Note: the PDK is modified. The flow below ran on ASAP7 with modified .lib files, in which the cells' delays, pin capacitances and power were randomly rescaled. The results are therefore not those of the original ASAP7. The other PDK files (.lef, .gds, wire RC) are unchanged.

[src/rtl/imem_loader.sv]
`default_nettype none
// ============================================================================
// Module      : imem_loader
// Description : Streams bytes into instruction-memory words and holds the core
//               in reset until a complete image has been written.
//               Bytes are accepted one per cycle on a valid/ready handshake and
//               packed little-endian into INSTR_W-bit words. Each finished word
//               is written with a single-cycle we pulse on the following cycle.
//               Assembly of the next word continues during that pulse, so there
//               are no gaps in the byte stream.
// Ports       : clk, rst_n          - clock, asynchronous active-low reset
//               start, num_words    - load request and word count (IDLE/DONE only)
//               in_valid, in_data   - byte stream input
//               in_ready            - byte accepted this cycle when in_valid=1
//               we, waddr, wdata    - instruction memory write port
//               busy, done          - load in progress / last load completed
//               core_rst_n          - core reset, released only in DONE
// Revision    : 1.0 - initial release
// ============================================================================
module imem_loader #(
    parameter int ADDR_W  = 5,
    parameter int INSTR_W = 32
) (
    input  logic                clk,
    input  logic                rst_n,
    input  logic                start,
    input  logic [ADDR_W:0]     num_words,
    input  logic                in_valid,
    input  logic [7:0]          in_data,
    output logic                in_ready,
    output logic                we,
    output logic [ADDR_W-1:0]   waddr,
    output logic [INSTR_W-1:0]  wdata,
    output logic                busy,
    output logic                done,
    output logic                core_rst_n
);

    localparam int c_BPW = INSTR_W / 8;
    localparam int c_BCW = (c_BPW > 1) ? $clog2(c_BPW) : 1;
    localparam int c_CW  = ADDR_W + 1;

    localparam logic [c_BCW-1:0] c_LAST_BYTE = c_BCW'(c_BPW - 1);
    localparam logic [c_CW-1:0]  c_DEPTH     = c_CW'(1) << ADDR_W;

    localparam logic [1:0] c_ST_IDLE = 2'd0;
    localparam logic [1:0] c_ST_LOAD = 2'd1;
    localparam logic [1:0] c_ST_DONE = 2'd2;

    logic [1:0]         r_state;
    logic [c_BCW-1:0]   r_byte_cnt;
    // Counts words whose last byte has been accepted (written + pending).
    // One bit wider than waddr so a full-depth load does not wrap.
    logic [c_CW-1:0]    r_word_cnt;
    logic [c_CW-1:0]    r_num;
    logic [INSTR_W-1:0] r_asm;

    logic               w_accept;
    logic               w_last_byte;
    logic [c_CW-1:0]    w_num_sat;
    logic [INSTR_W-1:0] w_word;

    assign in_ready    = (r_state == c_ST_LOAD) && (r_word_cnt < r_num);
    assign w_accept    = in_valid && in_ready;
    assign w_last_byte = (r_byte_cnt == c_LAST_BYTE);
    assign w_num_sat   = (num_words > c_DEPTH) ? c_DEPTH : num_words;

    // Partial word with the incoming byte merged into its lane.
    always_comb begin
        w_word = r_asm;
        w_word[8*int'(r_byte_cnt) +: 8] = in_data;
    end

    always_ff @(posedge clk or negedge rst_n) begin
        if (!rst_n) begin
            r_state    <= c_ST_IDLE;
            r_byte_cnt <= '0;
            r_word_cnt <= '0;
            r_num      <= '0;
            r_asm      <= '0;
            we         <= 1'b0;
            waddr      <= '0;
            wdata      <= '0;
            busy       <= 1'b0;
            done       <= 1'b0;
            core_rst_n <= 1'b0;
        end else begin
            we <= 1'b0;
            case (r_state)
                c_ST_IDLE, c_ST_DONE: begin
                    if (start) begin
                        r_byte_cnt <= '0;
                        r_word_cnt <= '0;
                        r_num      <= w_num_sat;
                        r_asm      <= '0;
                        // done and core_rst_n drop for at least one cycle even
                        // for an empty load, so a new completion is visible.
                        done       <= 1'b0;
                        core_rst_n <= 1'b0;
                        if (w_num_sat == '0) begin
                            r_state <= c_ST_DONE;
                            busy    <= 1'b0;
                        end else begin
                            r_state <= c_ST_LOAD;
                            busy    <= 1'b1;
                        end
                    end else if (r_state == c_ST_DONE) begin
                        done       <= 1'b1;
                        core_rst_n <= 1'b1;
                    end
                end
                c_ST_LOAD: begin
                    if (w_accept) begin
                        r_asm <= w_word;
                        if (w_last_byte) begin
                            r_byte_cnt <= '0;
                            r_word_cnt <= r_word_cnt + c_CW'(1);
                            we         <= 1'b1;
                            waddr      <= r_word_cnt[ADDR_W-1:0];
                            wdata      <= w_word;
                        end else begin
                            r_byte_cnt <= r_byte_cnt + c_BCW'(1);
                        end
                    end
                    // Leave LOAD at the end of the cycle carrying the final
                    // write, so busy covers that write cycle.
                    if (we && (r_word_cnt == r_num)) begin
                        r_state    <= c_ST_DONE;
                        busy       <= 1'b0;
                        done       <= 1'b1;
                        core_rst_n <= 1'b1;
                    end
                end
                default: begin
                    r_state <= c_ST_IDLE;
                    busy    <= 1'b0;
                    done    <= 1'b0;
                end
            endcase
        end
    end

endmodule
`default_nettype wire

[config.mk]
export PLATFORM = asap7
export DESIGN_NAME = imem_loader
export DESIGN_NICKNAME = d
export VERILOG_FILES = /design/src/rtl/imem_loader.sv
export SDC_FILE = /design/constraint.sdc
export NUM_CORES = 1
export LEC_CHECK = 0
export BUFFER_PORTS_ARGS = -buffer_cell BUFx2_ASAP7_75t_R
export CORE_UTILIZATION = 35
export CORNER = WC
export DETAILED_ROUTE_END_ITERATION = 8
export GPL_TIMING_DRIVEN = 0
export PLACE_DENSITY = 0.62
export SLEW_MARGIN = 20
export SYNTH_ARGS = -nofsm -noshare
export SYNTH_HDL_FRONTEND = slang
export SYNTH_SLANG_ARGS = --single-unit
export WC_NLDM_LIB_FILES = /design/modified/asap7sc7p5t_AO_RVT_SS_nldm_211120.lib /design/modified/asap7sc7p5t_INVBUF_RVT_SS_nldm_220122.lib /design/modified/asap7sc7p5t_OA_RVT_SS_nldm_211120.lib /design/modified/asap7sc7p5t_SIMPLE_RVT_SS_nldm_211120.lib /design/modified/asap7sc7p5t_SEQ_RVT_SS_nldm_220123.lib
[constraint.sdc]
# times in ps, capacitances in fF
create_clock -name clk -period 550 [get_ports clk]
set_clock_uncertainty 15 [all_clocks]
set_input_delay 110 -clock clk [delete_from_list [all_inputs] [get_ports clk]]
set_output_delay 110 -clock clk [all_outputs]
set_load 2 [all_outputs]
[asap7_excerpts/config.mk]
# Some lines of asap7/config.mk
# The design's config.mk overrides what is set with ?=.
export DONT_USE_CELLS          = *x1p*_ASAP7* *xp*_ASAP7*
export DONT_USE_CELLS          += SDF* ICG*
export MIN_ROUTING_LAYER       ?= M2
export MIN_CLK_ROUTING_LAYER   ?= M4
export MAX_ROUTING_LAYER       ?= M7
[asap7_excerpts/tech.lef]
# Some lines of asap7/lef/asap7_tech_1x_201209.lef
LAYER M1
  TYPE ROUTING ;
  DIRECTION VERTICAL ;
  PITCH 0.036 ;
  WIDTH 0.018 ;
END M1
LAYER M2
  TYPE ROUTING ;
  DIRECTION HORIZONTAL ;
  WIDTH 0.018 ;
  PITCH 0.045 0.036 ;
END M2
LAYER M3
  TYPE ROUTING ;
  DIRECTION VERTICAL ;
  PITCH 0.036 ;
  WIDTH 0.018 ;
END M3
LAYER M4
  TYPE ROUTING ;
  DIRECTION HORIZONTAL ;
  PITCH 0.048 ;
  WIDTH 0.024 ;
END M4
LAYER M5
  TYPE ROUTING ;
  DIRECTION VERTICAL ;
  PITCH 0.048 ;
  WIDTH 0.024 ;
END M5
LAYER M6
  TYPE ROUTING ;
  DIRECTION HORIZONTAL ;
  PITCH 0.064 ;
  WIDTH 0.032 ;
END M6
LAYER M7
  TYPE ROUTING ;
  DIRECTION VERTICAL ;
  PITCH 0.064 ;
  WIDTH 0.032 ;
  TYPE ROUTING ;
  DIRECTION VERTICAL ;
END M7
# Some lines of asap7/lef/asap7sc7p5t_28_R_1x_220121a.lef
SITE asap7sc7p5t
  CLASS CORE ;
  SIZE 0.054 BY 0.270 ;
END asap7sc7p5t
[asap7_excerpts/setRC.tcl]
# Some lines of asap7/setRC.tcl
# kohm/um and fF/um, for estimates until the routed wires are extracted.
set_layer_rc -layer M2 -resistance 4.62311E-02 -capacitance 1.84542E-01
set_layer_rc -layer M3 -resistance 3.63251E-02 -capacitance 1.53955E-01
set_layer_rc -layer M4 -resistance 2.03083E-02 -capacitance 1.89434E-01
set_layer_rc -layer M5 -resistance 1.93005E-02 -capacitance 1.71593E-01
set_layer_rc -layer M6 -resistance 1.18619E-02 -capacitance 1.76146E-01
set_layer_rc -layer M7 -resistance 1.25311E-02 -capacitance 1.47030E-01
set_wire_rc -signal -resistance 3.23151E-02 -capacitance 1.73323E-01
set_wire_rc -clock -resistance 5.13971E-02 -capacitance 1.44549E-01
[asap7_excerpts/modified/cells.lib]
/* modified .lib: these are not the original PDK's values */
/* Excerpt of the modified library that the flow read. It holds, for a selection of cell families,
   the type with the most instances after synthesis (run 1). Some cells of the worst setup path
   after layout (run 1) are included. Some of that path's arcs have their delay table, with only the
   index points near the path's slews and loads. Of an arc's conditions, only those that set its
   delay on the path are kept. The other tables are samples, cut to their first index points. Units
   and nominal conditions, the same in each file, are given once. Everything else is left out. */
/* /design/modified/asap7sc7p5t_AO_RVT_SS_nldm_211120.lib (modified) */
library (asap7sc7p5t_AO_RVT_SS_nldm_211120) {
  delay_model : table_lookup;
  capacitive_load_unit (1,ff);
  leakage_power_unit : "1pW";
  time_unit : "1ps";
  voltage_unit : "1V";
  nom_voltage : 0.63;
  lu_table_template (delay_template_7x7_x1) {
    variable_1 : input_net_transition;
    variable_2 : total_output_net_capacitance;
  }
  cell (AO32x1_ASAP7_75t_R) {
    area : 0.11664;
    leakage_power () {
      value : 1073.78;
    }
    pin (Y) {
      direction : output;
      function : "(A1 * A2 * A3) + (B1 * B2)";
    }
    pin (A1) {
      direction : input;
      capacitance : 0.401601;
    }
    pin (A2) {
      direction : input;
      capacitance : 0.329254;
    }
    pin (A3) {
      direction : input;
      capacitance : 0.370792;
    }
    pin (B1) {
      direction : input;
      capacitance : 0.357237;
    }
    pin (B2) {
      direction : input;
      capacitance : 0.320861;
    }
  }
  cell (AOI22x1_ASAP7_75t_R) {
    area : 0.1458;
    pin (Y) {
      direction : output;
      function : "(!A1 * !B1) + (!A1 * !B2) + (!A2 * !B1) + (!A2 * !B2)";
      timing () {
        related_pin : "B2";
        timing_sense : negative_unate;
        timing_type : combinational;
        when : "(!A1 * A2 * B1)";
        cell_rise (delay_template_7x7_x1) {
          index_1 ("20, 40, 80");
          index_2 ("0.72, 1.44, 2.88");
          values ( \
            "20.1802, 24.6694, 33.4425", \
            "24.1918, 29.1569, 38.0567", \
            "29.4933, 35.4871, 46.2009" \
          );
        }
      }
    }
    pin (A1) {
      direction : input;
      capacitance : 0.849384;
    }
    pin (A2) {
      direction : input;
      capacitance : 0.964997;
    }
    pin (B1) {
      direction : input;
      capacitance : 0.77497;
    }
    pin (B2) {
      direction : input;
      capacitance : 0.892981;
    }
  }
}
/* /design/modified/asap7sc7p5t_INVBUF_RVT_SS_nldm_220122.lib (modified) */
library (asap7sc7p5t_INVBUF_RVT_SS_nldm_211120) {
  lu_table_template (delay_template_7x7_x1) {
    variable_1 : input_net_transition;
    variable_2 : total_output_net_capacitance;
  }
  power_lut_template (power_template_7x7_x1) {
    variable_1 : input_transition_time;
    variable_2 : total_output_net_capacitance;
  }
  cell (BUFx3_ASAP7_75t_R) {
    area : 0.08748;
    leakage_power () {
      value : 1471;
    }
    pin (Y) {
      direction : output;
      function : "A";
    }
    pin (A) {
      direction : input;
      capacitance : 0.476043;
    }
  }
  cell (BUFx6f_ASAP7_75t_R) {
    area : 0.1458;
    pin (Y) {
      direction : output;
      function : "A";
      timing () {
        related_pin : "A";
        timing_sense : positive_unate;
        timing_type : combinational;
        cell_fall (delay_template_7x7_x1) {
          index_1 ("20, 40");
          index_2 ("2.88, 5.76, 11.52");
          values ( \
            "33.4175, 37.3433, 43.8922", \
            "41.399, 45.3516, 51.8662" \
          );
        }
      }
    }
    pin (A) {
      direction : input;
      capacitance : 0.906584;
    }
  }
  cell (INVx1_ASAP7_75t_R) {
    area : 0.04374;
    leakage_power () {
      value : 268.72;
    }
    pin (Y) {
      direction : output;
      function : "!A";
      timing () {
        related_pin : "A";
        timing_sense : negative_unate;
        timing_type : combinational;
        cell_rise (delay_template_7x7_x1) {
          index_1 ("5, 10");
          index_2 ("0.72, 1.44, 2.88");
          values ( \
            "6.7565, 9.94384, 16.2375", \
            "7.95974, 11.1691, 17.4699" \
          );
        }
      }
      internal_power () {
        related_pin : "A";
        rise_power (power_template_7x7_x1) {
          index_1 ("5, 10");
          index_2 ("0.72, 1.44, 2.88");
          values ( \
            "0.136147, 0.138249, 0.139743", \
            "0.132255, 0.135251, 0.137012" \
          );
        }
      }
    }
    pin (A) {
      direction : input;
      capacitance : 0.659793;
    }
  }
}
/* /design/modified/asap7sc7p5t_OA_RVT_SS_nldm_211120.lib (modified) */
library (asap7sc7p5t_OA_RVT_SS_nldm_211120) {
  lu_table_template (delay_template_7x7_x1) {
    variable_1 : input_net_transition;
    variable_2 : total_output_net_capacitance;
  }
  power_lut_template (power_template_7x7_x1) {
    variable_1 : input_transition_time;
    variable_2 : total_output_net_capacitance;
  }
  cell (OA21x2_ASAP7_75t_R) {
    area : 0.10206;
    leakage_power () {
      value : 1796.89;
    }
    pin (Y) {
      direction : output;
      function : "(A1 * B) + (A2 * B)";
      timing () {
        related_pin : "A2";
        timing_sense : positive_unate;
        timing_type : combinational;
        cell_rise (delay_template_7x7_x1) {
          index_1 ("20, 40");
          index_2 ("1.44, 2.88, 5.76");
          values ( \
            "31.6704, 36.9566, 46.2513", \
            "37.4848, 42.7481, 52.0128" \
          );
        }
      }
      internal_power () {
        related_pin : "B";
        when : "(!A1 * A2)";
        rise_power (power_template_7x7_x1) {
          index_1 ("5, 10");
          index_2 ("1.44, 2.88, 5.76");
          values ( \
            "0.251907, 0.262973, 0.273283", \
            "0.248382, 0.259058, 0.269546" \
          );
        }
      }
    }
    pin (A1) {
      direction : input;
      capacitance : 0.410404;
    }
    pin (A2) {
      direction : input;
      capacitance : 0.434339;
    }
    pin (B) {
      direction : input;
      capacitance : 0.425286;
    }
  }
}
/* /design/modified/asap7sc7p5t_SIMPLE_RVT_SS_nldm_211120.lib (modified) */
library (asap7sc7p5t_SIMPLE_RVT_SS_nldm_211120) {
  lu_table_template (delay_template_7x7_x1) {
    variable_1 : input_net_transition;
    variable_2 : total_output_net_capacitance;
  }
  cell (AND2x2_ASAP7_75t_R) {
    area : 0.08748;
    leakage_power () {
      value : 1626.09;
    }
    pin (Y) {
      direction : output;
      function : "(A * B)";
      timing () {
        related_pin : "A";
        timing_sense : positive_unate;
        timing_type : combinational;
        cell_rise (delay_template_7x7_x1) {
          index_1 ("5, 10");
          index_2 ("1.44, 2.88");
          values ( \
            "32.298, 38.7741", \
            "33.9256, 40.3985" \
          );
        }
      }
    }
    pin (A) {
      direction : input;
      capacitance : 0.353522;
    }
    pin (B) {
      direction : input;
      capacitance : 0.387407;
    }
  }
  cell (NAND2x1_ASAP7_75t_R) {
    area : 0.08748;
    leakage_power () {
      value : 703.731;
    }
    pin (Y) {
      direction : output;
      function : "(!A) + (!B)";
      timing () {
        related_pin : "A";
        timing_sense : negative_unate;
        timing_type : combinational;
        cell_rise (delay_template_7x7_x1) {
          index_1 ("5, 10, 20");
          index_2 ("0.72, 1.44, 2.88");
          values ( \
            "17.9645, 23.6608, 34.8133", \
            "19.9377, 25.6829, 36.8818", \
            "24.1834, 29.8938, 41.093" \
          );
        }
      }
    }
    pin (A) {
      direction : input;
      capacitance : 0.943397;
    }
    pin (B) {
      direction : input;
      capacitance : 0.942933;
    }
  }
  cell (NOR2x1_ASAP7_75t_R) {
    area : 0.08748;
    leakage_power () {
      value : 825.043;
    }
    pin (Y) {
      direction : output;
      function : "(!A * !B)";
      timing () {
        related_pin : "A";
        timing_sense : negative_unate;
        timing_type : combinational;
        cell_rise (delay_template_7x7_x1) {
          index_1 ("5, 10");
          index_2 ("0.72, 1.44, 2.88");
          values ( \
            "15.6181, 20.8262, 31.1287", \
            "17.446, 22.6928, 33.0376" \
          );
        }
      }
    }
    pin (A) {
      direction : input;
      capacitance : 1.07183;
    }
    pin (B) {
      direction : input;
      capacitance : 1.08945;
    }
  }
  cell (OR4x1_ASAP7_75t_R) {
    area : 0.10206;
    leakage_power () {
      value : 599.111;
    }
    pin (Y) {
      direction : output;
      function : "(A) + (B) + (C) + (D)";
      timing () {
        related_pin : "A";
        timing_sense : positive_unate;
        timing_type : combinational;
        cell_rise (delay_template_7x7_x1) {
          index_1 ("5, 10, 20");
          index_2 ("0.72, 1.44");
          values ( \
            "16.0466, 20.1086", \
            "17.6065, 21.6692", \
            "20.5496, 24.6209" \
          );
        }
      }
    }
    pin (A) {
      direction : input;
      capacitance : 0.576148;
    }
    pin (B) {
      direction : input;
      capacitance : 0.530275;
    }
    pin (C) {
      direction : input;
      capacitance : 0.526087;
    }
    pin (D) {
      direction : input;
      capacitance : 0.545944;
    }
  }
  cell (TIEHIx1_ASAP7_75t_R) {
    area : 0.04374;
    leakage_power () {
      value : 0.440123;
    }
    pin (H) {
      direction : output;
      function : "1";
    }
  }
  cell (XNOR2x1_ASAP7_75t_R) {
    area : 0.17496;
    pin (Y) {
      direction : output;
      function : "(A * B) + (!A * !B)";
      timing () {
        related_pin : "B";
        timing_sense : positive_unate;
        timing_type : combinational;
        when : "A";
        cell_fall (delay_template_7x7_x1) {
          index_1 ("10, 20");
          index_2 ("0.72, 1.44, 2.88");
          values ( \
            "18.3498, 20.8666, 25.4435", \
            "20.776, 23.2954, 27.8644" \
          );
        }
      }
    }
    pin (A) {
      direction : input;
      capacitance : 1.3931;
    }
    pin (B) {
      direction : input;
      capacitance : 1.40192;
    }
  }
  cell (XNOR2x2_ASAP7_75t_R) {
    area : 0.16038;
    leakage_power () {
      value : 1738.38;
    }
    pin (Y) {
      direction : output;
      function : "(A * B) + (!A * !B)";
    }
    pin (A) {
      direction : input;
      capacitance : 0.902191;
    }
    pin (B) {
      direction : input;
      capacitance : 0.858791;
    }
  }
}
/* /design/modified/asap7sc7p5t_SEQ_RVT_SS_nldm_220123.lib (modified) */
library (asap7sc7p5t_SEQ_RVT_SS_nldm_220123) {
  lu_table_template (delay_template_7x7) {
    variable_1 : input_net_transition;
    variable_2 : total_output_net_capacitance;
  }
  power_lut_template (passive_power_template_7x1) {
    variable_1 : input_transition_time;
  }
  cell (DFFASRHQNx1_ASAP7_75t_R) {
    area : 0.37908;
    leakage_power () {
      value : 2923.2;
    }
    pin (QN) {
      direction : output;
      function : "IQN";
      timing () {
        related_pin : "CLK";
        timing_sense : non_unate;
        timing_type : rising_edge;
        cell_fall (delay_template_7x7) {
          index_1 ("40, 80");
          index_2 ("0.72, 1.44, 2.88");
          values ( \
            "75.1553, 82.7285, 94.2411", \
            "84.078, 91.6807, 103.194" \
          );
        }
      }
    }
    pin (CLK) {
      direction : input;
      capacitance : 0.47738;
      internal_power () {
        when : "(!D * !RESETN * !SETN * !QN)";
        rise_power (passive_power_template_7x1) {
          index_1 ("5, 10, 20");
          values ( \
            "0.37996, 0.377146, 0.372689" \
          );
        }
      }
    }
    pin (D) {
      direction : input;
      capacitance : 0.580592;
    }
    pin (RESETN) {
      direction : input;
      capacitance : 0.774428;
    }
    pin (SETN) {
      direction : input;
      capacitance : 1.12905;
    }
    ff (IQN,IQNN) {
      clear : "!SETN";
      clocked_on : "CLK";
      next_state : "!D";
      preset : "!RESETN";
    }
  }
}
(results with the modified .lib)
## Yosys cells after proc, flatten, opt, wreduce, memory -nomap -nowiden

Cells that the tools add are included.

- Register bits after elaboration: 89
- Input bits: 18
- Output and inout port bits: 42
- Word-level logic and storage cells: 70

- Add/sub/neg operators: 3
- $lt $le $gt $ge: 2
- Eq/ne operators: 9
- Shift-type cells: 2
- Mux-type cells: 29
- Reductions and logical operators: 14

Operators with widths:

| operator | number |
|---|---|
| $mux W32 | 2 |
| $pmux W32 S2 | 1 |
| $neg A5 Y33 | 1 |
| $shift A8 B33 Y32 const A | 1 |
| $shiftx A8 B33 Y32 | 1 |
| $bwmux W32 | 1 |
| $mux W6 | 4 |
| $mux W2 | 6 |
| $pmux W6 S2 | 1 |
| $mux W1 | 9 |
| $reduce_and A3 Y1 | 3 |
| $pmux W2 S2 | 2 |
| $add A6 B1 Y6 const B | 1 |
| $eq A6 B6 Y1 | 1 |
| $gt A6 B6 Y1 const B | 1 |
| $logic_not A6 Y1 | 1 |
| $lt A6 B6 Y1 | 1 |
| $ne A2 B2 Y1 const B | 3 |
| $pmux W1 S2 | 3 |
| $reduce_and A2 Y1 | 3 |
| $eq A2 B2 Y1 const B | 2 |
| $reduce_and A4 Y1 | 1 |
| $logic_and A1 B1 Y1 | 3 |
| $ne A3 B3 Y1 const B | 1 |
| 6 further kinds | 6 |

## Longest topological paths before layout

Gate-level depths: netlist (run 1).

- Depth in word-level cells: 6
- Gate-level depth with buffers: 10
- Mapped depth without buffers: 7

## Worst setup path before layout (run 1)

Ideal clock, no wire load.

- Kind: register to register
- From: register r_word_cnt[3]
- To: register r_asm[10]
- Library setup time: 26.7 ps
- Arrival: 380.2 ps
- Required time: 508.3 ps
- Slack: 128.1 ps
- Stages on the path, launching flop included: 10
- Path buffers: 3
- Clock period less this slack: 421.9 ps
- Cells stage by stage: DFFASRHQNx1 BUFx6f XNOR2x1 OA211x2 AOI22x1 OA21x2 BUFx6f AND2x4 AO32x1 BUFx6f

- Word-level cells in the longest chain between the ends: 5

Ends and longest elaborated chain:

| element | RTL line | RTL |
|---|---|---|
| from (decl) | 54 | `logic [c_CW-1:0] r_word_cnt;` |
| from (signal assigned) | 117 | `r_word_cnt <= r_word_cnt + c_CW'(1);` |
| $lt A6 B6 Y1 | 63 | `assign in_ready = (r_state == c_ST_LOAD) && (r_word_cnt < r_num);` |
| $logic_and A1 B1 Y1 | 63 |  |
| $logic_and A1 B1 Y1 | 64 | `assign w_accept = in_valid && in_ready;` |
| $ne A2 B2 Y1 (no source line) | n/a |  |
| $reduce_and A3 Y1 (no source line) | n/a |  |
| to (signal assigned) | 114 | `r_asm <= w_word;` |
| to (decl) | 56 | `logic [INSTR_W-1:0] r_asm;` |

Every way passes these cells.
A chain may end at the register's enable or synchronous reset.

## Final worst setup path (run 1)

- From: register r_word_cnt[2]
- To: output port in_ready

- Word-level cells in the longest chain between the ends: 2

Ends and longest elaborated chain:

| element | RTL line | RTL |
|---|---|---|
| $lt A6 B6 Y1 | 63 |  |
| $logic_and A1 B1 Y1 | 63 |  |
| to (decl) | 30 | `output logic in_ready,` |

Every way passes these cells.

## Cells and area after synthesis (run 1), for the excerpt's cell types

Cells by type:

| cell type | number | total area (um^2) |
|---|---|---|
| INVx1 | 84 | 3.674 |
| DFFASRHQNx1 | 80 | 30.326 |
| OA21x2 | 35 | 3.572 |
| BUFx3 | 31 | 2.712 |
| AO32x1 | 28 | 3.266 |
| NAND2x1 | 26 | 2.274 |
| BUFx6f | 25 | 3.645 |
| AND2x2 | 15 | 1.312 |
| OR4x1 | 9 | 0.919 |
| XNOR2x2 | 3 | 0.481 |
| XNOR2x1 | 2 | 0.350 |
| NOR2x1 | 2 | 0.175 |
| AOI22x1 | 1 | 0.146 |
| TIEHIx1 | 1 | 0.044 |
| other types (19) | 86 | 8.733 |
| total | 428 | 61.630 |

## Worst setup path after layout (run 1), arc by arc

Extracted parasitics: loads include the wires, and delays are computed at the effective capacitance, not at the whole load.

- Kind: register to output
- Clock arrival at the launching flip-flop: 107.3 ps

Arc by arc:

| cell type | pins | edges | input wire delay (ps) | slew at the input (ps) | output load (fF) | cell delay (ps) | arrival at the output (ps) |
|---|---|---|---|---|---|---|---|
| DFFASRHQNx1 | CLK -> QN | rise -> fall | 0.0 | 42.2 | 1.02 | 78.7 | 186.0 |
| BUFx6f | A -> Y | fall -> fall | 0.1 | 31.2 | 4.46 | 39.9 | 226.0 |
| XNOR2x1 | B -> Y | fall -> fall | 0.5 | 18.1 | 0.43 | 19.3 | 245.8 |
| OA211x2 | C -> Y | fall -> fall | 0.0 | 11.4 | 1.72 | 53.8 | 299.7 |
| AOI22x1 | B2 -> Y | fall -> rise | 0.2 | 23.7 | 1.27 | 24.4 | 324.3 |
| OA21x2 | A2 -> Y | rise -> rise | 0.1 | 32.7 | 1.42 | 35.2 | 359.6 |
| BUFx6f | A -> Y | rise -> rise | 0.2 | 17.7 | 2.22 | 28.2 | 388.1 |

- Arrival: 388.3 ps
- Required time: 425.0 ps
- Slack: 36.7 ps

(results with the modified .lib)
==> results of run 1 <==
path summary, 6_finish.rpt:
| path | to | slack, ps |
|---|---|---|
| min | waddr[2]$_DFFE_PN0P_ | 10 |
| max | in_ready | 37 |
| max reg2reg | r_asm[14]$_DFFE_PN0P_ | 50 |
| max in group asynchronous | wdata[31]$_DFFE_PN0P_ | 422 |
| min in group clk | r_state[1]$_DFFE_PN0P_ | 29 |
| min reg2reg | waddr[0]$_DFFE_PN0P_ | 55 |
metrics by stage:
stage	instances	power, mW
after floorplan	507	0.186
after global placement	662	0.199
after detailed placement	664	0.201
after CTS	685	0.317
after global routing	685	0.323
final	685	0.315
repair_timing:
action	in CTS	in global routing
resized for setup	1	2
pin swaps	1	2
setup buffers	4	2
endpoints found under the hold margin	7	0
hold buffers	1	0
endpoints found under the setup margin	1	1
power groups by stage:
| stage | clock network (mW) | logic, mW | registers (mW) |
|---|---|---|---|
| floorplan | 0 | 0.0188 | 0.167 |
| global placement | 0 | 0.0312 | 0.168 |
| detailed placement | 0 | 0.0335 | 0.167 |
| CTS | 0.121 | 0.0337 | 0.162 |
| global route | 0.125 | 0.0353 | 0.162 |
| finish | 0.120 | 0.0336 | 0.162 |
cell type report:
class | instances | area [um^2]
clock buffer | 12 | 1.41
fill | 877 | 96.3
buffer | 73 | 7.71
tie | 80 | 3.50
multi-input combinational | 186 | 19.6
timing repair buffer | 68 | 5.69
inverter | 86 | 3.83
clock inverter | 4 | 0.321
sequential | 80 | 30.3
tap | 96 | 2.80
logic make-up (layout without fill, tap and decap cells):
group	after synthesis	count (layout)
AO/OA/AOI/OAI	110	110
XOR/XNOR	5	5
buffers and inverters	161	243
flip-flops	80	80
other	1	80
AND/OR/NAND/NOR	71	71
synth_stat cells, types with 3 or more instances:
cell type	instances	share of area (%)
AO32x1	28	5.3
OA211x2	5	0.95
AO21x2	14	2.3
OAI21x1	4	0.76
OR4x1	9	1.5
BUFx2	18	2.1
DFFASRHQNx1	80	49
AO21x1	14	2.0
BUFx6f	25	5.9
AND3x1	12	1.7
AND2x2	15	2.1
OR3x1	3	0.43
BUFx3	31	4.4
OA21x2	35	5.8
NAND2x1	26	3.7
XNOR2x2	3	0.78
INVx1	84	6.0
state kept, by name (all words and copies together) (netlist names):
signal / count
core_rst_n: 1
done: 1
r_asm: 24
r_byte_cnt: 2
r_num: 6
r_state: 2
r_word_cnt: 6
waddr: 5
wdata: 32
we: 1
worst max-delay path, cell delays in order (launching register included):
cell         delay (ps)
DFFASRHQNx1          79
BUFx6f               40
XNOR2x1              19
OA211x2              54
AOI22x1              24
OA21x2               35
BUFx6f               28
layer usage:
layer	vias to the layer above	global-route usage, %
M1	1569	-
M2	2261	15.0
M3	200	13.0
M4	48	1.82
M5	0	2.72
M6	0	0
M7	-	0
cells in the final DEF (no fill, tap or decap), drive strengths merged:
cell type  count
BUF          153
INV           90
DFFASRHQN     80
TIEHI         80
OA21          35
AO32          28
AO21          28
NAND2         26
AND2          16
AND3          12
OR4            9
OA211          5
XNOR2          5
OAI21          4
OR3            3
AO22           3
AO211          2
AOI21          2
OR2            2
NOR2           2
AOI22          1
OA31           1
AO31           1
AND4           1
==> flow_summary.json, run 1 <==
{
  "ir_worst_vdd_mv": 1.60,
  "comb_power_share_pct": 10.6,
  "timing.slew.headroom_pct": 67.5,
  "maxCapViolations": 0,
  "ys_seq_area_share_pct": 49.2,
  "tightestPinTransition_ps": 104,
  "detailed_place_hpwl_um": 893,
  "path_clk_slew_ps": 46,
  "ys_seq_elements": 80,
  "power.switching_mw": 0.0639,
  "commonest_register_cell_after_synthesis": "DFFASRHQNx1",
  "timing_hold_violations_final": 0,
  "timing.critical_path.required_ps": 425,
  "post-route-util_pct": 43.8,
  "root_buffer_cell": "BUFx4",
  "post_synth_num_cell_types": 33,
  "layout_worst_path_cycle_share_pct": 93.3,
  "placed_area_um2": 72.9,
  "drive_above_1_share_pct": 40.7,
  "async_flop_share_pct": 100,
  "synth-compound-area-share_pct": 19.9,
  "final.min_clock_period_ps": 513,
  "max_clock_freq_mhz": 1950,
  "postRouteAntennaNets": 0,
  "drt-wirelength-per-cell_um": 1.76,
  "synthesis.yosys.warnings": 1,
  "endpoint_kind": "output port",
  "coreArea_um2": 171,
  "grt_remaining_overflow": 0,
  "total_of_buffers_placed_on_input_and_output_ports": 59,
  "initialDrtViolationCount": 91,
  "reg2reg_depth": 11,
  "antenna_cells": 0,
  "drc": 0,
  "startpoint_of_the_most_critical_register_to_register_path": "r_word_cnt[2]$_DFFE_PN0P_",
  "power.share.switching_pct": 20.2,
  "first_pass_grt_wire_length_mm": 1.93,
  "initial_utilization_pct": 35.9,
  "route.vias.total": 4078,
  "syn-instance-count": 428,
  "timing.critical_path.from_type": "flop",
  "powerDensity_nw_per_um2": 4200,
  "timing.critical_path.fanout_max": 5,
  "ios": 60,
  "nets": 602,
  "setup_viol_count_final": 0,
  "finalWeightedCongestion": 0.571,
  "clock-sinks": 80,
  "cts_made_buffers": 9,
  "dieHeight_um": 15.3,
  "synth_comb_area_leader": "compound AO/OA/AOI/OAI gates",
  "post-route-worst-setup-slack_ps": 36.7,
  "startpoint": "r_word_cnt[2]$_DFFE_PN0P_",
  "synth_xor_area_share_pct": 1.35,
  "top_metal_used": "M5",
  "grt_max_degree": 39,
  "syn-cell-area_um2": 61.6,
  "worst-endpoint-arrival_ps": 388,
  "cts_htree_levels": 3,
  "pre_cts_slack_ps": 99.8,
  "final.hold.worst_slack_ps": 10.5,
  "power.internal_mw": 0.251,
  "critPathKind": "reg -> out",
  "route.m4.wl_um": 93,
  "routed-wl-m3_um": 593,
  "tritoncts": "done",
  "power_frac_clock_pct": 38.0,
  "wirelength_mm": 1.20,
  "final_max_slew_viol_count": 0,
  "vias_per_cell": 5.95,
  "cts_max_path_buffers": 2,
  "drt_first_pass_iters": 3,
  "timing.setup.tns_ps": 0,
  "power_frac_seq_pct": 51.4,
  "groute.usage.overall_pct": 6.64,
  "syn_to_final_growth_pct": 21.9,
  "post_synth_and_or_nand_nor_area_fraction_pct": 10.4,
  "syn_avg_cell_area_um2": 0.144,
  "unrepaired_setup_endpoints_after_global_routing": "no",
  "clock_latency_of_the_later_clocked_register_in_the_worst_skew_pair_ps": 109,
  "result_of_the_run": "finished, final reports clean",
  "grt_pass1_vias": 3898,
  "holdCritPathClass": "in -> async",
  "route.layer.m2.wl_um": 469,
  "finalInstanceArea_um2": 75.1,
  "die-width_um": 15.3,
  "die_area_um2": 233,
  "adder_cell_fraction_of_synth_area_pct": 0,
  "std_cell_rows": 48,
  "leakage_nw": 563
}
Note: power is estimated with default switching activity, not from simulation.
==> run 2, diff against run 1 <==
Settings changed: CORE_MARGIN set to 1, CORE_UTILIZATION 35 to 55, CTS_CLUSTER_SIZE set to 20, PLACE_DENSITY 0.62 to 0.85.
(results with the modified .lib)
==> run 2 against run 1 <==
Design area decreased by 1.8%. Worst hold slack improved by 7.7 ps. Clock-buffer cell count unchanged. Critical path depth unchanged. Sequential share of layout area increased by 0.74 points. First-iteration DRC count increased by 29%. Non-clock buffer count decreased by 3. Combinational power about the same. Clock power decreased by 25%. Flip-flop and latch count unchanged. Total power decreased by 9.6%. Critical endpoint unchanged.
==> flow_summary.json, run 2 (synthesized netlist as in run 1, its figures left out) <==
{
  "final.min_clock_period_ps": 524,
  "wirelength_mm": 1.11,
  "drt-wirelength-per-cell_um": 1.68,
  "timing.critical_path.fanout_max": 4,
  "power_frac_clock_pct": 31.4,
  "route.m4.wl_um": 115,
  "holdCritPathClass": "in -> async",
  "total_power_mw": 0.285,
  "vias_per_cell": 6.15,
  "timing.setup.tns_ps": 0,
  "cts_htree_levels": 3,
  "tritoncts": "done",
  "antenna_cells": 0,
  "timing.critical_path.from_type": "flop",
  "std_cell_rows": 38,
  "grt_max_degree": 34,
  "route.layer.m2.wl_um": 385,
  "path_common_cell": "BUFx6f",
  "layout.cells.most_common_list": "INVx1 (84), BUFx2 (84), DFFASRHQNx1 (80), TIEHIx1 (80)",
  "nets": 599,
  "startpoint": "r_word_cnt[2]$_DFFE_PN0P_",
  "root_buffer_cell": "BUFx2",
  "rr_endpoint": "r_asm[8]$_DFFE_PN0P_",
  "unrepaired_setup_endpoints_after_global_routing": "no",
  "comb_power_share_pct": 11.7,
  "max_clock_freq_mhz": 1910,
  "clock-sinks": 80,
  "setup_viol_count_final": 0,
  "ir_worst_vdd_mv": 3.40,
  "reg2reg_depth": 10,
  "cp_slowest_cell": "DFFASRHQNx1",
  "endpoint_kind": "output port",
  "worst-endpoint-arrival_ps": 399,
  "first_pass_grt_wire_length_mm": 1.84,
  "drt_first_pass_iters": 4,
  "timing.slew.headroom_pct": 66.9,
  "power.share.switching_pct": 21.0,
  "grt_remaining_overflow": 0,
  "result_of_the_run": "finished, final reports clean",
  "die-width_um": 12.6,
  "timing.critical_path.required_ps": 425,
  "initialDrtViolationCount": 117,
  "power.switching_mw": 0.0599,
  "path_clk_slew_ps": 67,
  "die_area_um2": 158,
  "route.vias.total": 4062,
  "slowest_cell_delay_on_critical_path_ps": 86,
  "total_of_buffers_placed_on_input_and_output_ports": 59,
  "cts_made_buffers": 9,
  "finalInstanceArea_um2": 73.8,
  "maxCapViolations": 0,
  "initial_utilization_pct": 57.0,
  "drive_above_1_share_pct": 40.2,
  "grt_pass1_vias": 3952,
  "ios": 60,
  "placed_area_um2": 72.3,
  "crit_end": "in_ready",
  "layout_worst_path_cycle_share_pct": 95.3,
  "clock_latency_of_the_later_clocked_register_in_the_worst_skew_pair_ps": 113,
  "finalWeightedCongestion": 0.551,
  "power_frac_seq_pct": 56.9,
  "coreArea_um2": 108,
  "dieHeight_um": 12.6,
  "post-route-util_pct": 68.3,
  "detailed_place_hpwl_um": 835,
  "cts_max_path_buffers": 2,
  "syn_to_final_growth_pct": 19.7,
  "reg_top3": "wdata: 32 flops, r_asm: 24 flops",
  "drc": 0,
  "crit_path_cell_trace": "BUFx6f -> XNOR2x1 -> OA211x2 -> AOI22x1 -> OA21x2 -> BUFx6f",
  "tightestPinTransition_ps": 106,
  "timing_hold_violations_final": 0,
  "largest_register_ffs": 32,
  "postRouteAntennaNets": 0,
  "powerDensity_nw_per_um2": 3860,
  "startpoint_of_the_most_critical_register_to_register_path": "r_word_cnt[2]$_DFFE_PN0P_",
  "final_max_slew_viol_count": 0,
  "critPathKind": "reg -> out",
  "power.internal_mw": 0.225,
  "groute.usage.overall_pct": 8.80,
  "leakage_nw": 552,
  "r2r_setup_slack_ps": 69,
  "largest_register": "wdata",
  "routed-wl-m3_um": 566
}
-- run 2: how the worst min path moves through the flow --
stage / startpoint / end / slack (ps) / cells past startpoint
2_1_floorplan: waddr[0]$_DFFE_PN0P_ / waddr[0]$_DFFE_PN0P_ / 51 / 1
3_3_place_gp: waddr[0]$_DFFE_PN0P_ / waddr[0]$_DFFE_PN0P_ / 59 / 1
3_5_place_dp: waddr[0]$_DFFE_PN0P_ / waddr[0]$_DFFE_PN0P_ / 61 / 1
4_1_cts: rst_n / wdata[16]$_DFFE_PN0P_ / 14 / 2
5_1_grt: rst_n / r_word_cnt[2]$_DFFE_PN0P_ / 8 / 2
6_report: rst_n / core_rst_n$_DFFE_PN0P_ / 18 / 2
-- run 2: area by class of cell --
class	count	area, um^2
well taps	76	2.22
clock inverters	3	0.219
multi-input cells	186	19.5
fillers	545	34.2
plain buffers	74	7.86
repair buffers	64	5.31
tie cells	80	3.50
inverters	86	3.83
clock buffers	12	1.04
flip-flops and latches	80	30.3
-- run 2: power by group through the flow --
| stage | clock network (mW) | logic [mW] | registers (mW) |
|---|---|---|---|
| 2_1_floorplan | 0 | 0.0188 | 0.167 |
| 3_3_place_gp | 0 | 0.0309 | 0.168 |
| 3_5_place_dp | 0 | 0.0332 | 0.167 |
| 4_1_cts | 0.0903 | 0.0335 | 0.162 |
| 5_1_grt | 0.0944 | 0.0351 | 0.162 |
| 6_report | 0.0895 | 0.0334 | 0.162 |
-- run 2: layer usage --
layer	global-route usage, %	part of all wire [%]	vias to the layer above
M7	0	0	-
M6	0	0	0
M5	3.00	3.8	0
M4	2.66	10	45
M3	18.0	51	246
M2	19.6	35	2210
M1	-	-	1561
-- run 2: stage by stage --
step / instances / setup slack (ps) / hold WS [ps]
after CTS: 661 / 19.9 / 13.6
after detailed placement: 644 / 102 / 61.1
final: 661 / 26.0 / 18.2
after global routing: 661 / 2.42 / 8.30
after global placement: 642 / 103 / 59.2
after floorplan: 507 / 128 / 51.0
-- run 2: timing repair --
item                                   in CTS  in global routing
endpoints found under the hold margin      20                  0
setup buffers                               2                  0
setup endpoints to repair                   1                  0
hold buffers                                1                  0
gates resized for setup                     2                  0
-- run 2: worst max-delay path, delay by kind of cell, from the launching register on --
family                 cells  cell delay [ps]
flip-flops                 1               86
XOR/XNOR                   1               19
buffers and inverters      2               68
AO/OA/AOI/OAI              3              113
==> run 3, diff against run 2 <==
Settings changed: RECOVER_POWER set to 50.
(results with the modified .lib)
==> run 3 against run 2 <==
Critical endpoint unchanged. Non-clock buffer count unchanged. Total power decreased by 0.68%. Core utilization decreased by 0.57 points. Highest routed layer unchanged. Sequential power about the same.
==> flow_summary.json, run 3 (synthesized netlist as in run 1, its figures left out) <==
{
  "result_of_the_run": "finished, final reports clean",
  "setup_viol_count_final": 0,
  "tritoncts": "done",
  "drt_first_pass_iters": 4,
  "power_frac_clock_pct": 31.5,
  "timing.critical_path.fanout_max": 4,
  "total_power_mw": 0.283,
  "timing.critical_path.from_type": "flop",
  "initialDrtViolationCount": 122,
  "groute.usage.overall_pct": 8.80,
  "drt-wirelength-per-cell_um": 1.69,
  "detailed_place_hpwl_um": 835,
  "timing.slew.headroom_pct": 13.6,
  "final_max_slew_viol_count": 0,
  "coreArea_um2": 108,
  "route.vias.total": 4085,
  "std_cell_rows": 38,
  "root_buffer_cell": "BUFx2",
  "power.internal_mw": 0.223,
  "timing_hold_violations_final": 0,
  "unrepaired_setup_endpoints_after_global_routing": "no",
  "largest_register": "wdata",
  "ios": 60,
  "power.switching_mw": 0.0596,
  "power_frac_seq_pct": 57.3,
  "drc": 0,
  "die-width_um": 12.6,
  "antenna_cells": 0,
  "placed_area_um2": 72.3,
  "wirelength_mm": 1.12,
  "post-route-util_pct": 67.7,
  "power.share.switching_pct": 21.1,
  "grt_pass1_vias": 3952,
  "critPathKind": "reg -> out",
  "finalInstanceArea_um2": 73.2,
  "nets": 599,
  "syn_to_final_growth_pct": 18.7,
  "total_of_buffers_placed_on_input_and_output_ports": 59,
  "timing.critical_path.required_ps": 425,
  "final_common_cell": "BUFx2",
  "dieHeight_um": 12.6,
  "clock_latency_of_the_later_clocked_register_in_the_worst_skew_pair_ps": 113,
  "powerDensity_nw_per_um2": 3870,
  "first_pass_grt_wire_length_mm": 1.84,
  "grt_remaining_overflow": 0,
  "initial_utilization_pct": 57.0,
  "postRouteAntennaNets": 0,
  "max_clock_freq_mhz": 1910,
  "worst-endpoint-arrival_ps": 399,
  "final.min_clock_period_ps": 524,
  "grt_max_degree": 34,
  "maxCapViolations": 0,
  "vias_per_cell": 6.18,
  "leakage_nw": 543,
  "timing.setup.tns_ps": 0,
  "comb_power_share_pct": 11.2,
  "die_area_um2": 158,
  "cts_htree_levels": 3,
  "endpoint_kind": "output port",
  "cts_max_path_buffers": 2,
  "finalWeightedCongestion": 0.551,
  "cts_made_buffers": 9,
  "drive_above_1_share_pct": 40.2,
  "layout.cells.most_common_list": "BUFx2 (88), INVx1 (84), DFFASRHQNx1 (80), TIEHIx1 (80)",
  "reg_top3": "wdata: 32 flops, r_asm: 24 flops",
  "layout_worst_path_cycle_share_pct": 95.3,
  "final.hold.worst_slack_ps": 24.5,
  "path_clk_slew_ps": 67,
  "holdCritPathClass": "in -> reg",
  "clock-sinks": 80,
  "largest_register_ffs": 32,
  "ir_worst_vdd_mv": 3.39,
  "tightestPinTransition_ps": 277
}
-- run 3: cell count changes in the layout (fill, tap and decap cells not counted) --
cell     previous run  this run
BUFx16f             2         0
BUFx2              84        88
BUFx5               1         0
BUFx6f             26        25
-- run 3: repair_timing --
item	in CTS	in global routing
hold buffers	1	0
setup endpoints to repair	1	0
setup buffers	2	0
hold endpoints to repair	20	0
resized for setup	2	0
-- run 3: critical path, stage by stage (launching register included) --
cell	delay [ps]
DFFASRHQNx1	86
BUFx6f	40
XNOR2x1	19
OA211x2	55
AOI22x1	24
OA21x2	34
BUFx6f	28
-- run 3: worst paths after layout --
path,start,endpoint,slack (ps),cells past startpoint
max,r_word_cnt[2]$_DFFE_PN0P_,in_ready,26,6
max in group asynchronous,rst_n,wdata[4]$_DFFE_PN0P_,240,3
min in group asynchronous,rst_n,done$_DFFE_PN0P_,41,2
max reg2reg,r_word_cnt[2]$_DFFE_PN0P_,r_asm[8]$_DFFE_PN0P_,68,10
min reg2reg,waddr[0]$_DFFE_PN0P_,waddr[0]$_DFFE_PN0P_,59,1
min,start,r_state[1]$_DFFE_PN0P_,25,3
-- run 3: power by group through the flow --
stage / Clock, mW / Sequential (mW) / Combinational (mW)
after floorplan: 0 / 0.167 / 0.0188
after global placement: 0 / 0.168 / 0.0309
after detailed placement: 0 / 0.167 / 0.0332
after CTS: 0.0903 / 0.162 / 0.0335
after global routing: 0.0944 / 0.162 / 0.0333
final: 0.0892 / 0.162 / 0.0316
-- run 3: layout make-up --
type | instances | area (um^2)
sequential | 80 | 30.3
fill | 552 | 34.9
multi-input combinational | 186 | 19.5
tap | 76 | 2.22
inverter | 86 | 3.83
buffer | 74 | 7.79
clock inverter | 3 | 0.219
clock buffer | 12 | 1.04
tie | 80 | 3.50
timing repair buffer | 64 | 4.77
-- run 3: per-stage QoR --
step | setup slack (ps) | instances
finish | 25.7 | 661
global route | 2.42 | 661
CTS | 19.9 | 661
detailed placement | 102 | 644
global placement | 103 | 642
floorplan | 128 | 507
-- run 3: metal layers --
layer  vias to the layer above  wire, um  track usage [%]
M1                        1561         -                -
M2                        2221       386             19.6
M3                         255       570             18.0
M4                          48       115             2.66
M5                           0        43             3.00
M6                           0         0                0
M7                           -         0                0
